## config.mk

```make
export PLATFORM = ihp-sg13g2
export DESIGN_NAME = dsdaccel_imgfetch_ctrl
export DESIGN_NICKNAME = d
export VERILOG_FILES = /design/src/rtl/dsdaccel_imgfetch_ctrl.sv
export SDC_FILE = /design/constraint.sdc
export NUM_CORES = 1
export LEC_CHECK = 0
export BUFFER_PORTS_ARGS = -buffer_cell sg13g2_buf_1
export CORE_MARGIN = 17
export CORE_UTILIZATION = 33
export CTS_CLUSTER_SIZE = 6
export DETAILED_ROUTE_END_ITERATION = 6
export GPL_TIMING_DRIVEN = 0
export HOLD_SLACK_MARGIN = 0.05
export PLACE_DENSITY_LB_ADDON = 0.25
export SLEW_MARGIN = 0
export SYNTH_ARGS = -nofsm -noshare
export SYNTH_HDL_FRONTEND = slang
export SYNTH_SLANG_ARGS = --single-unit
```

## constraint.sdc

```tcl
create_clock -name i_CLK -period 2.84 [get_ports i_CLK]
set_input_delay 0.568 -clock i_CLK [delete_from_list [all_inputs] [get_ports i_CLK]]
set_output_delay 0.568 -clock i_CLK [all_outputs]
set_load 0.1 [all_outputs]
```

## src/rtl/dsdaccel_imgfetch_ctrl.sv

```systemverilog
// Image ROM fetch sequencer: drives ROM word addresses and aligner controls.
// Optional perf counters (o_STALL_CNT/o_BEAT_CNT) under IMGFETCH_PERF_EN.
module dsdaccel_imgfetch_ctrl #(
  parameter int IAW    = 10,
  parameter int LW     = 8,
  parameter int RD_LAT = 2
) (
  input  logic           i_CLK,
  input  logic           i_RST,
  input  logic           i_START,
  input  logic [IAW+3:0] i_BYTE_ADDR,
  input  logic [LW-1:0]  i_BEATS,
  input  logic           i_STALL,
  output logic           o_BUSY,
  output logic           o_DONE,
  output logic [IAW-1:0] o_ROM_ADDR,
  output logic           o_ROM_HOLD,
  output logic           o_OFFSET_WE,
  output logic [4:0]     o_OFFSET,
  output logic           o_VALID,
  output logic [LW-1:0]  o_BEAT_IDX
`ifdef IMGFETCH_PERF_EN
  ,
  output logic [15:0]    o_STALL_CNT,
  output logic [15:0]    o_BEAT_CNT
`endif
);

  typedef enum logic [1:0] {
    IDLE,
    PRIME,
    STREAM,
    DRAIN
  } state_t;

  localparam logic [RD_LAT-1:0] TOP = 1 << (RD_LAT - 1);
  localparam logic LAT_ODD = (RD_LAT % 2) == 1;
  localparam logic [LW:0] REM_ONE = 1;

  state_t          state;
  state_t          state_nx;
  logic [IAW-1:0]  addr;
  logic [3:0]      boff;
  logic [LW:0]     rem;
  logic [RD_LAT-1:0] vp;
  logic [LW-1:0]   beat;
  logic            par;
  logic            done;

  logic start_ok;
  logic start_zero;
  logic issue;
  logic push;
  logic consume;
  logic drained;

  always_comb begin
    state_nx   = state;
    start_ok   = 1'b0;
    start_zero = 1'b0;
    issue      = 1'b0;
    push       = 1'b0;
    drained    = 1'b0;
    unique case (state)
      IDLE: begin
        start_ok   = i_START && (i_BEATS != '0);
        start_zero = i_START && (i_BEATS == '0);
        if (start_ok) state_nx = PRIME;
      end
      PRIME: begin
        issue = !i_STALL;
        if (issue) state_nx = STREAM;
      end
      STREAM: begin
        issue = !i_STALL;
        push  = issue;
        if (issue && rem == REM_ONE) state_nx = DRAIN;
      end
      DRAIN: begin
        drained = !i_STALL && ((vp & ~TOP) == '0);
        if (drained) state_nx = IDLE;
      end
      default: state_nx = IDLE;
    endcase
  end

  assign o_BUSY      = (state != IDLE);
  assign o_DONE      = done;
  assign o_ROM_ADDR  = addr;
  assign o_ROM_HOLD  = o_BUSY && i_STALL;
  assign o_VALID     = vp[RD_LAT-1];
  assign o_BEAT_IDX  = o_VALID ? beat : '0;
  assign o_OFFSET_WE = (state == PRIME) && !i_STALL;
  // Slot the prime word lands in: parity advances RD_LAT times unstalled.
  assign o_OFFSET    = o_OFFSET_WE ? {par ^ LAT_ODD, boff} : '0;
  assign consume     = o_VALID && !i_STALL;

  always_ff @(posedge i_CLK) begin
    if (i_RST) begin
      state <= IDLE;
      addr  <= '0;
      boff  <= '0;
      rem   <= '0;
      vp    <= '0;
      beat  <= '0;
      par   <= 1'b1;
      done  <= 1'b0;
    end else begin
      state <= state_nx;
      par   <= o_ROM_HOLD ? par : ~par;
      done  <= start_zero || drained;
      if (start_ok) begin
        addr <= i_BYTE_ADDR[IAW+3:4];
        boff <= i_BYTE_ADDR[3:0];
        rem  <= {1'b0, i_BEATS} + REM_ONE;
        beat <= '0;
      end
      if (issue) begin
        rem <= rem - REM_ONE;
        if (rem != REM_ONE) addr <= addr + 1'b1;
      end
      if (!i_STALL) vp <= (vp << 1) | RD_LAT'(push);
      if (consume) beat <= beat + 1'b1;
    end
  end

`ifdef IMGFETCH_PERF_EN
  logic [15:0] scnt;
  logic [15:0] bcnt;

  always_ff @(posedge i_CLK) begin
    if (i_RST) begin
      scnt <= '0;
      bcnt <= '0;
    end else if (state == IDLE && i_START) begin
      scnt <= '0;
      bcnt <= '0;
    end else begin
      if (o_ROM_HOLD && scnt != '1) scnt <= scnt + 1'b1;
      if (consume && bcnt != '1) bcnt <= bcnt + 1'b1;
    end
  end

  assign o_STALL_CNT = scnt;
  assign o_BEAT_CNT  = bcnt;
`endif

endmodule
```

==> results of run 1 <==
[power groups by stage]
stage	sequential, mW	combinational [mW]	clock [mW]
floorplan	0.807	0.125	0
global placement	0.775	0.209	0
detailed placement	0.776	0.214	0
CTS	0.767	0.215	0.256
global route	0.770	0.235	0.283
finish	0.767	0.214	0.247
[cells in the mapped netlist (5+ instances only)]
cell / count
sg13g2_nor2_1: 15
sg13g2_inv_1: 13
sg13g2_dfrbpq_1: 37
sg13g2_nor4_2: 6
sg13g2_buf_1: 5
sg13g2_and2_1: 17
sg13g2_nor2b_1: 7
sg13g2_and3_1: 6
sg13g2_nand3_1: 10
sg13g2_xnor2_1: 5
sg13g2_nor3_1: 5
sg13g2_nand3b_1: 6
sg13g2_a22oi_1: 12
sg13g2_a21oi_1: 43
sg13g2_nand2b_1: 6
sg13g2_o21ai_1: 19
sg13g2_nand2_1: 18
sg13g2_and4_1: 5
[per-layer routing]
| metal | vias up | GRT usage (%) |
|---|---|---|
| Metal1 | 1185 | - |
| Metal2 | 966 | 15.1 |
| Metal3 | 49 | 9.17 |
| Metal4 | 0 | 0.0215 |
| Metal5 | - | 0 |
[per-stage QoR]
| stage | hold WS [ns] | utilization, % | setup slack (ns) | instances | cell area [um2] |
|---|---|---|---|---|---|
| finish | 0.303 | 40.9 | 0.555 | 381 | 5020 |
| global route | 0.327 | 40.9 | 0.452 | 381 | 5020 |
| CTS | 0.307 | 40.9 | 0.512 | 381 | 5020 |
| detailed placement | 0.294 | 39.7 | 0.516 | 369 | 4870 |
| global placement | 0.286 | 39.1 | 0.566 | 359 | 4800 |
| floorplan | 0.277 | - | 0.266 | 307 | 4420 |
[critical path: cells and delay by family]
family        cells  cell delay [ns]
simple gates      3             0.48
buf+inv           4             0.66
[flip-flops by register name, summed over array words and instances (netlist names)]
name,cells
o_DONE,1
beat,8
state,2
o_ROM_ADDR,10
vp,2
boff,4
rem,9
par,1
[final timing paths]
| kind | start | end | slack [ns] | cells past startpoint |
|---|---|---|---|---|
| worst min-delay path | boff[1] | boff[1] | 0.30 | 2 |
| worst min register to register | boff[1] | boff[1] | 0.30 | 2 |
| worst max register to register | state[1] | rem[2] | 1.38 | 9 |
| worst max-delay path | i_STALL | o_OFFSET[0] | 0.56 | 7 |
[cells by family (layout without fill, tap and decap cells)]
kind of cell | count (synthesis) | count (layout) | synth area share, %
compound gates | 82 | 82 | 19.4
xor+xnor | 8 | 8 | 2.79
buf+inv | 27 | 101 | 5.76
flops | 37 | 37 | 43.6
other cells | 1 | 37 | 0.175
simple gates | 116 | 116 | 28.3
[cell type report]
class                      instances  share of cell area, %
multi-input combinational        206                   41.8
sequential                        37                   36.1
timing repair buffer              62                   8.97
tie                               37                   5.35
buffer                            14                   3.36
clock buffer                       9                   2.60
inverter                          13                   1.41
clock inverter                     3                  0.325
==> impl_summary.log, run 1 <==
INFO  metric synth-seq-cells = 37
INFO  metric finalClockSkew = 0.00650 ns
INFO  metric synth_area = 4160 um2
INFO  metric setup_violating_endpoint_count_in_the_final_report = 0
INFO  metric worst_ir_drop_vdd = 0.00302 V
INFO  metric insertion_delay = 0.23 ns
INFO  metric yosysWarnings = 1
INFO  metric grt_pass1_vias = roughly 2,200
INFO  metric worst_setup_hold_path_clk_slew = 0.04 ns
INFO  metric finalMaxSlewViolations = 0
INFO  metric final-hold-violation-count = 0
INFO  metric crit_path_cell_trace = buf_1, buf_1, buf_1, nand2b_1, nor2_1, and2_1, buf_1
INFO  metric number_of_antenna_violations_at_the_first_check_in_global_routing = 0
INFO  metric maxCapViolCount = 0
INFO  metric cp_data_required_time = 2.27 ns
INFO  metric grt_start_max_net_pins = 9
INFO  metric p_int = 0.930 mW
INFO  metric detailedPlacementHpwl = 6860 um
INFO  metric end_kind = primary output
INFO  metric metal3RoutedLength = 3820 um
INFO  metric synthesis.area_per_instance = 15.3 um2
INFO  metric critical-path-max-stage-delay = 0.34 ns
INFO  metric layout_min_cycle_time = 2.28 ns
INFO  metric worst_path_most_repeated_cell = sg13g2_buf_1
INFO  metric gr-usage-all-layers = roughly 5.9%
INFO  metric mostFrequentLayoutCell = sg13g2_buf_1
INFO  metric design.final.nets = 406
INFO  metric ys_seq_area_share = 43.6%
INFO  metric finalSetupTns = 0 ns
INFO  metric power.combinational.fraction = 17.4%
INFO  metric std_cell_rows = 29
INFO  metric mostFrequentLayoutCells = sg13g2_buf_1, sg13g2_a21oi_1, sg13g2_dfrbpq_1, sg13g2_tiehi, sg13g2_o21ai_1
INFO  metric critPathSlowestCell = sg13g2_buf_1
INFO  metric multi_input_comb_area = between 2000 and 2500 um2
INFO  metric post_drt_via_cell_ratio = between 5 and 6
INFO  metric wirelength = 8890 um
INFO  metric power.clock.fraction = 20.1%
INFO  metric synth_top_area_cell = sg13g2_dfrbpq_1
INFO  metric ios = 54
INFO  metric seqPwrFrac = 62.5%
INFO  metric clock.fmax = 438 MHz
INFO  metric area_growth = 20.6%
INFO  metric share_of_final_layout_standard_cells_stronger_than_drive_strength_1 = ~8%
INFO  metric gp_congestion = 0.498
INFO  metric numClockSinks = 37
INFO  metric path_max_fanout = 8
INFO  metric start_kind = input port
INFO  metric power.total = 1.23 mW
INFO  metric post_synth_num_cell_types = 33
INFO  metric worst-setup-path-type = input port to primary output
INFO  metric firstDrtPassIters = 4
INFO  metric leakage_dissipation = around 460 nW
INFO  metric grt_pass1_wl = 14,100 um
INFO  metric synth_largest_type_area_fraction = a little over two fifths
INFO  metric fanout_violations = 0
INFO  metric ctsLongestPathBuffers = 2
INFO  metric port_buffers = 52
INFO  metric routedLengthmetal2 = 4890 um
INFO  metric die_h = ~150 um
INFO  metric worst_slew_margin_rel = between 80 and 90%
INFO  metric die_footprint = approximately 21,000 um2
INFO  metric fp.dieW = 146 um
INFO  metric route.top_layer_used = Metal4
INFO  metric postCtsResizedCells = 0
INFO  metric grt_setup_unrepaired = no
INFO  metric run_status = finished, final reports clean
INFO  metric drt_first_iter_violations = 138
INFO  metric metal4_routed_wl = 176 um
INFO  metric layout.filler_cells = around 820
INFO  metric ant_nets = 0
INFO  metric overflow = 0
INFO  metric route.vias.total = 2,200
INFO  metric tritoncts_clock_tree = built
INFO  metric power.density = 245 nW/um2
INFO  metric detail_route.drc_violations = 0
INFO  metric worst_ep_arrival_time = ~1.7 ns
INFO  metric synth_ff_type = sg13g2_dfrbpq_1
INFO  metric diodes = 0
INFO  metric well_tap_count = 0
INFO  metric regArea = approximately 1800 um2
INFO  metric cts_root_buffer = sg13g2_buf_4
INFO  metric synth_top_cells_by_area = sg13g2_dfrbpq_1, sg13g2_a21oi_1, sg13g2_o21ai_1
INFO  metric mapped_cells = 271
INFO  metric design.core.area = about 12,000 um2
INFO  metric cts_hold_buf = 0
INFO  metric hold_class = flip-flop to flip-flop
INFO  metric initial_standard_cell_utilization_of_the_core = 33.9%
INFO  metric max_slew.worst_pin.slew = 0.438 ns
INFO  metric switching_share = between 20% and 30%
INFO  metric drt-wirelength-per-cell = roughly 23 um
INFO  metric power_switching = 0.298 mW
INFO  metric final_min_period_over_clock_period = 80.5%
INFO  metric count_of_h_tree_levels_built_during_cts = 3
INFO  metric numCtsBuffers = 9
INFO  metric cts.repair_timing.setup_buffer_count = 0
Power figures use the tool's default switching activity.
==> run 2: changes to the inputs <==
Clock period 2.84 ns to 2.1 ns, I/O delays scaled along.
==> run 2 against run 1 <==
  * Worst setup slack worse by 0.35 ns
  * Sequential power up 36%
  * Largest power group unchanged
  * Highest routed layer is now Metal5
  * Total power increased by 35%
==> impl_summary.log, run 2 (synthesized netlist as in run 1, its figures left out) <==
INFO  metric share_of_final_layout_standard_cells_stronger_than_drive_strength_1 = 8.14%
INFO  metric p_int = roughly 1.3 mW
INFO  metric end_kind = primary output
INFO  metric worst_setup_path_endpoint = o_OFFSET[2]
INFO  metric area_growth = 20.7%
INFO  metric ant_nets = 0
INFO  metric std_cell_rows = 29
INFO  metric design.final.nets = slightly above 400
INFO  metric ios = 54
INFO  metric postCtsResizedCells = 0
INFO  metric rrSetupSlack = between 0.6 and 0.7 ns
INFO  metric crit_family = buffers and inverters
INFO  metric die_h = 146 um
INFO  metric seqPwrFrac = 62.3%
INFO  metric gp_congestion = 0.481
INFO  metric clock.fmax = 528 MHz
INFO  metric overflow = 0
INFO  metric post_drt_via_cell_ratio = just under 6
INFO  metric well_tap_count = 0
INFO  metric maxCapViolCount = 0
INFO  metric finalClockSkew = 0.00611 ns
INFO  metric initial_standard_cell_utilization_of_the_core = around a third
INFO  metric power.density = approximately 330 nW/um2
INFO  metric number_of_buffers_and_inverters_on_the_critical_path = 4
INFO  metric die_footprint = about 21,000 um2
INFO  metric number_of_antenna_violations_at_the_first_check_in_global_routing = 0
INFO  metric fp.dieW = between 100 and 150 um
INFO  metric route.vias.total = 2,214
INFO  metric grt_pass1_wl = 14,000 um
INFO  metric critPathSlowestCell = sg13g2_buf_1
INFO  metric worst_r2r_path_depth = 9
INFO  metric tritoncts_clock_tree = built
INFO  metric cts.repair_timing.setup_buffer_count = 0
INFO  metric start_kind = input port
INFO  metric diodes = 0
INFO  metric fanout_violations = 0
INFO  metric grt_setup_unrepaired = no
INFO  metric count_of_h_tree_levels_built_during_cts = 3
INFO  metric finalSetupTns = 0 ns
INFO  metric grt_start_max_net_pins = 9
INFO  metric max_slew.worst_pin.slew = ~0.44 ns
INFO  metric port_buffers = 52
INFO  metric power.clock.fraction = 20.2%
INFO  metric largest_register_ff_count = 10
INFO  metric critical_path.reg2reg.startpoint = state[1]
INFO  metric detail_route.drc_violations = 0
INFO  metric worst_slew_margin_rel = 82.4%
INFO  metric wirelength = 9090 um
INFO  metric metal3RoutedLength = 3820 um
INFO  metric finalMaxSlewViolations = 0
INFO  metric final_min_period_over_clock_period = 90.2%
INFO  metric cp-startpoint = i_STALL
INFO  metric firstDrtPassIters = 4
INFO  metric worst_path_most_repeated_cell = sg13g2_buf_1
INFO  metric grt_pass1_vias = 2,122
INFO  metric design.core.area = 12,300 um2
INFO  metric path_depth = 7
INFO  metric hold_class = flip-flop to flip-flop
INFO  metric drt_first_iter_violations = 146
INFO  metric numCtsBuffers = 9
INFO  metric cp_data_required_time = between 1.5 and 2 ns
INFO  metric setup_violating_endpoint_count_in_the_final_report = 0
INFO  metric mostFrequentLayoutCells = sg13g2_buf_1, sg13g2_a21oi_1, sg13g2_dfrbpq_1, sg13g2_tiehi, sg13g2_o21ai_1
INFO  metric worst_ir_drop_vdd = between 0.003 and 0.004 V
INFO  metric crit_path_cell_trace = buf_1, buf_1, buf_1, nand2b_1, nor2_2, and2_1, buf_1
INFO  metric critical-path-max-stage-delay = 0.34 ns
INFO  metric detailedPlacementHpwl = 6870 um
INFO  metric switching_share = around a quarter
INFO  metric finish.instance_area = 5020 um2
INFO  metric worst_ep_arrival_time = 1.47 ns
INFO  metric detailed_place.area = 4870 um2
INFO  metric drt-wirelength-per-cell = 23.8 um
INFO  metric worst_setup_hold_path_clk_slew = 0.04 ns
INFO  metric worst-setup-path-type = input port to primary output
INFO  metric cts_hold_buf = 0
INFO  metric final-hold-violation-count = 0
INFO  metric reg2reg_to = rem[0]
INFO  metric metal4_routed_wl = approximately 260 um
INFO  metric routedLengthmetal2 = 4980 um
INFO  metric numClockSinks = 37
INFO  metric run_status = finished, final reports clean
INFO  metric ctsLongestPathBuffers = 2
INFO  metric power.combinational.fraction = 17.5%
INFO  metric insertion_delay = 0.23 ns
INFO  metric mostFrequentLayoutCell = sg13g2_buf_1
INFO  metric cts_root_buffer = sg13g2_buf_4
INFO  metric power_switching = 0.406 mW
INFO  metric path_max_fanout = 8
INFO  metric layout_min_cycle_time = 1.89 ns
INFO  metric gr-usage-all-layers = 5.94%
INFO  metric leakage_dissipation = 466 nW
-- run 2: power groups by stage --
stage | clock network (mW) | logic [mW] | registers [mW]
floorplan | 0 | 0.170 | 1.09
global placement | 0 | 0.282 | 1.05
detailed placement | 0 | 0.289 | 1.05
CTS | 0.353 | 0.291 | 1.04
global route | 0.385 | 0.318 | 1.04
finish | 0.336 | 0.291 | 1.04
-- run 2: layer usage --
metal	vias to the layer above	global-route usage, %	part of all wire [%]
Metal1	1186	-	-
Metal4	3	0.129	2.8
Metal5	-	0	0.28
Metal3	48	8.99	42
Metal2	977	15.4	55
-- run 2: final cells by class --
cell class | instances | area [um2]
tie cells | 37 | 269
plain buffers | 14 | 169
flip-flops and latches | 37 | 1810
fillers | 794 | 7240
multi-input cells | 206 | 2100
clock inverters | 3 | 16.3
clock buffers | 9 | 131
repair buffers | 62 | 450
inverters | 13 | 70.8
-- run 2: how the worst min path moves through the flow --
stage / startpoint / endpoint / slack, ns / cells after the start
2_1_floorplan: boff[0] / boff[0] / 0.28 / 2
3_3_place_gp: boff[0] / boff[0] / 0.29 / 2
3_5_place_dp: boff[2] / boff[2] / 0.29 / 2
4_1_cts: boff[2] / boff[2] / 0.30 / 2
5_1_grt: i_RST / state[0] / 0.30 / 2
6_report: boff[1] / boff[1] / 0.30 / 2
-- run 2: worst reg2reg max path, stage delays in order, from the launching register on --
cell and delay, ns:
sg13g2_dfrbpq_1 0.19, sg13g2_buf_8 0.09, sg13g2_nor2_2 0.09, sg13g2_buf_1 0.20
sg13g2_and2_1 0.13, sg13g2_buf_1 0.12, sg13g2_buf_8 0.10, sg13g2_buf_1 0.20
sg13g2_a21oi_1 0.13, sg13g2_a21oi_1 0.09
-- run 2: through the flow --
step / setup slack [ns] / hold slack [ns] / utilization, % / std cells / power [mW]
floorplan: 0.186 / 0.277 / - / 307 / 1.26
global placement: 0.245 / 0.286 / 39.2 / 359 / 1.33
detailed placement: 0.176 / 0.290 / 39.8 / 369 / 1.34
CTS: 0.173 / 0.303 / 41.0 / 381 / 1.68
global route: 0.0979 / 0.305 / 41.0 / 381 / 1.74
finish: 0.207 / 0.299 / 41.0 / 381 / 1.66
==> run 3: changes to the inputs <==
Settings changed: REMOVE_ABC_BUFFERS from default to 1.
==> run 3 against run 2 <==
  * Core utilization decreased by 0.99 points
  * Register-to-register slack worse by 0.11 ns
  * Sequential share of layout area rose by 0.90 points
  * Hold slack better by 0.0012 ns
  * Clock skew is essentially flat
  * Design area is 2.4% lower
  * Clock-buffer cell count unchanged
  * First-iteration DRC count decreased by 13%
  * Die area is the same
==> impl_summary.log, run 3 (synthesized netlist as in run 1, its figures left out) <==
INFO  metric run_status = finished, final reports clean
INFO  metric overflow = 0
INFO  metric largest_register_ff_count = 10
INFO  metric insertion_delay = 0.23 ns
INFO  metric finalMaxSlewViolations = 0
INFO  metric grt_pass1_wl = 14,000 um
INFO  metric finish.utilization = between 30 and 40%
INFO  metric numClockSinks = 37
INFO  metric share_of_final_layout_standard_cells_stronger_than_drive_strength_1 = between 5 and 6%
INFO  metric initial_standard_cell_utilization_of_the_core = between 30% and 40%
INFO  metric start_kind = input port
INFO  metric ios = 54
INFO  metric cts_hold_buf = 0
INFO  metric worst_setup_hold_path_clk_slew = 0.04 ns
INFO  metric numCtsBuffers = 9
INFO  metric port_buffers = 53
INFO  metric worst_ep_arrival_time = 1.40 ns
INFO  metric drt-wirelength-per-cell = 23.1 um
INFO  metric final-hold-violation-count = 0
INFO  metric cp_data_required_time = 1.68 ns
INFO  metric grt_pass1_vias = 2,232
INFO  metric ant_nets = 0
INFO  metric finish.instance_area = just under 5000 um2
INFO  metric gr-usage-all-layers = 5.76%
INFO  metric design.core.area = 12,300 um2
INFO  metric path_max_fanout = 6
INFO  metric clock.fmax = 550 MHz
INFO  metric setup_violating_endpoint_count_in_the_final_report = 0
INFO  metric layout.filler_cells = 820
INFO  metric hold_class = flip-flop to flip-flop
INFO  metric power.density = around 340 nW/um2
INFO  metric tritoncts_clock_tree = built
INFO  metric critical-path-max-stage-delay = between 0.3 and 0.4 ns
INFO  metric gp_congestion = roughly 0.49
INFO  metric well_tap_count = 0
INFO  metric place_inst = 362
INFO  metric route.vias.total = 2,128
INFO  metric count_of_h_tree_levels_built_during_cts = 3
INFO  metric layout_min_cycle_time = 1.82 ns
INFO  metric postCtsResizedCells = 0
INFO  metric detailed_place.area = 4750 um2
INFO  metric leakage_dissipation = around 470 nW
INFO  metric worst-setup-path-type = input port to primary output
INFO  metric mostFrequentLayoutCell = sg13g2_buf_1
INFO  metric finalClockSkew = 0.00649 ns
INFO  metric end_kind = primary output
INFO  metric die_h = around 150 um
INFO  metric ctsLongestPathBuffers = 2
INFO  metric grt_setup_unrepaired = no
INFO  metric wirelength = 8640 um
INFO  metric worst_ir_drop_vdd = 0.00442 V
INFO  metric crit_family = buffers and inverters
INFO  metric cts.repair_timing.setup_buffer_count = 0
INFO  metric final_min_period_over_clock_period = between 80% and 90%
INFO  metric design.final.nets = 399
INFO  metric final.setup.worst_slack = between 0.2 and 0.3 ns
INFO  metric crit_path_cell_trace = buf_1, buf_1, nand2b_1, nor2_1, and2_1, buf_1
INFO  metric area_growth = 17.8%
INFO  metric max_slew.worst_pin.slew = 0.429 ns
INFO  metric die_footprint = 21,400 um2
INFO  metric finish.cell_count_without_fillers = 374
INFO  metric diodes = 0
INFO  metric number_of_buffers_and_inverters_on_the_critical_path = 3
INFO  metric dp_worst_setup_slack = 0.247 ns
INFO  metric mostFrequentLayoutCells = sg13g2_buf_1, sg13g2_a21oi_1, sg13g2_dfrbpq_1, sg13g2_tiehi, sg13g2_o21ai_1
INFO  metric fanout_violations = 0
INFO  metric worst_path_most_repeated_cell = sg13g2_buf_1
INFO  metric worst_slew_margin_rel = 82.9%
INFO  metric firstDrtPassIters = 4
INFO  metric std_cell_rows = 29
INFO  metric detail_route.drc_violations = 0
INFO  metric critPathSlowestCell = sg13g2_buf_1
INFO  metric fp.dieW = 146 um
INFO  metric maxCapViolCount = 0
INFO  metric grt_start_max_net_pins = 9
INFO  metric finalSetupTns = 0 ns
INFO  metric cts_root_buffer = sg13g2_buf_4
INFO  metric post_drt_via_cell_ratio = roughly 5.7
INFO  metric number_of_antenna_violations_at_the_first_check_in_global_routing = 0
INFO  metric detailedPlacementHpwl = ~6700 um
INFO  metric drt_first_iter_violations = 127
==> run 3: stage by stage <==
step	hold slack [ns]	power [mW]
6_report	0.301	1.64
5_1_grt	0.310	1.71
4_1_cts	0.302	1.65
3_5_place_dp	0.290	1.32
3_3_place_gp	0.286	1.31
2_1_floorplan	0.270	1.24
==> run 3: area by class of cell <==
class                           instances  area (um2)  area share, %
Clock buffer                            9         131           2.67
Tie cell                               37         269           5.48
Inverter                               13        70.8           1.44
Sequential cell                        37        1810           37.0
Timing Repair Buffer                   69         501           10.2
Multi-Input combinational cell        206        2100           42.9
Clock inverter                          3        16.3          0.333
==> run 3: final timing paths <==
kind           start             to  slack (ns)  cells after the start
max          i_STALL    o_OFFSET[1]        0.28                      6
min          boff[1]        boff[1]        0.30                      2
max reg2reg   rem[1]  o_ROM_ADDR[0]        0.54                      5
min reg2reg  boff[1]        boff[1]        0.30                      2
==> run 3: power by group <==
part / total [mW] / internal, mW / switching (mW)
registers: 1.04 / 1.01 / 0.0298
clock network: 0.333 / 0.161 / 0.171
logic: 0.272 / 0.0749 / 0.197
==> run 3: tightest hold or removal path: stages (launching register included) <==
cell,delay [ns]
sg13g2_dfrbpq_1,0.18
sg13g2_nand2_1,0.03
sg13g2_a21oi_1,0.05
==> run 3: routing by layer <==
| metal | routed length (um) | track usage (%) | vias to the layer above | share of wire, % |
|---|---|---|---|---|
| Metal3 | 3930 | 9.24 | 28 | 46 |
| Metal4 | 102 | 0 | 0 | 1.2 |
| Metal5 | 0 | 0 | - | 0 |
| Metal2 | 4600 | 14.4 | 933 | 53 |
| Metal1 | - | - | 1167 | - |
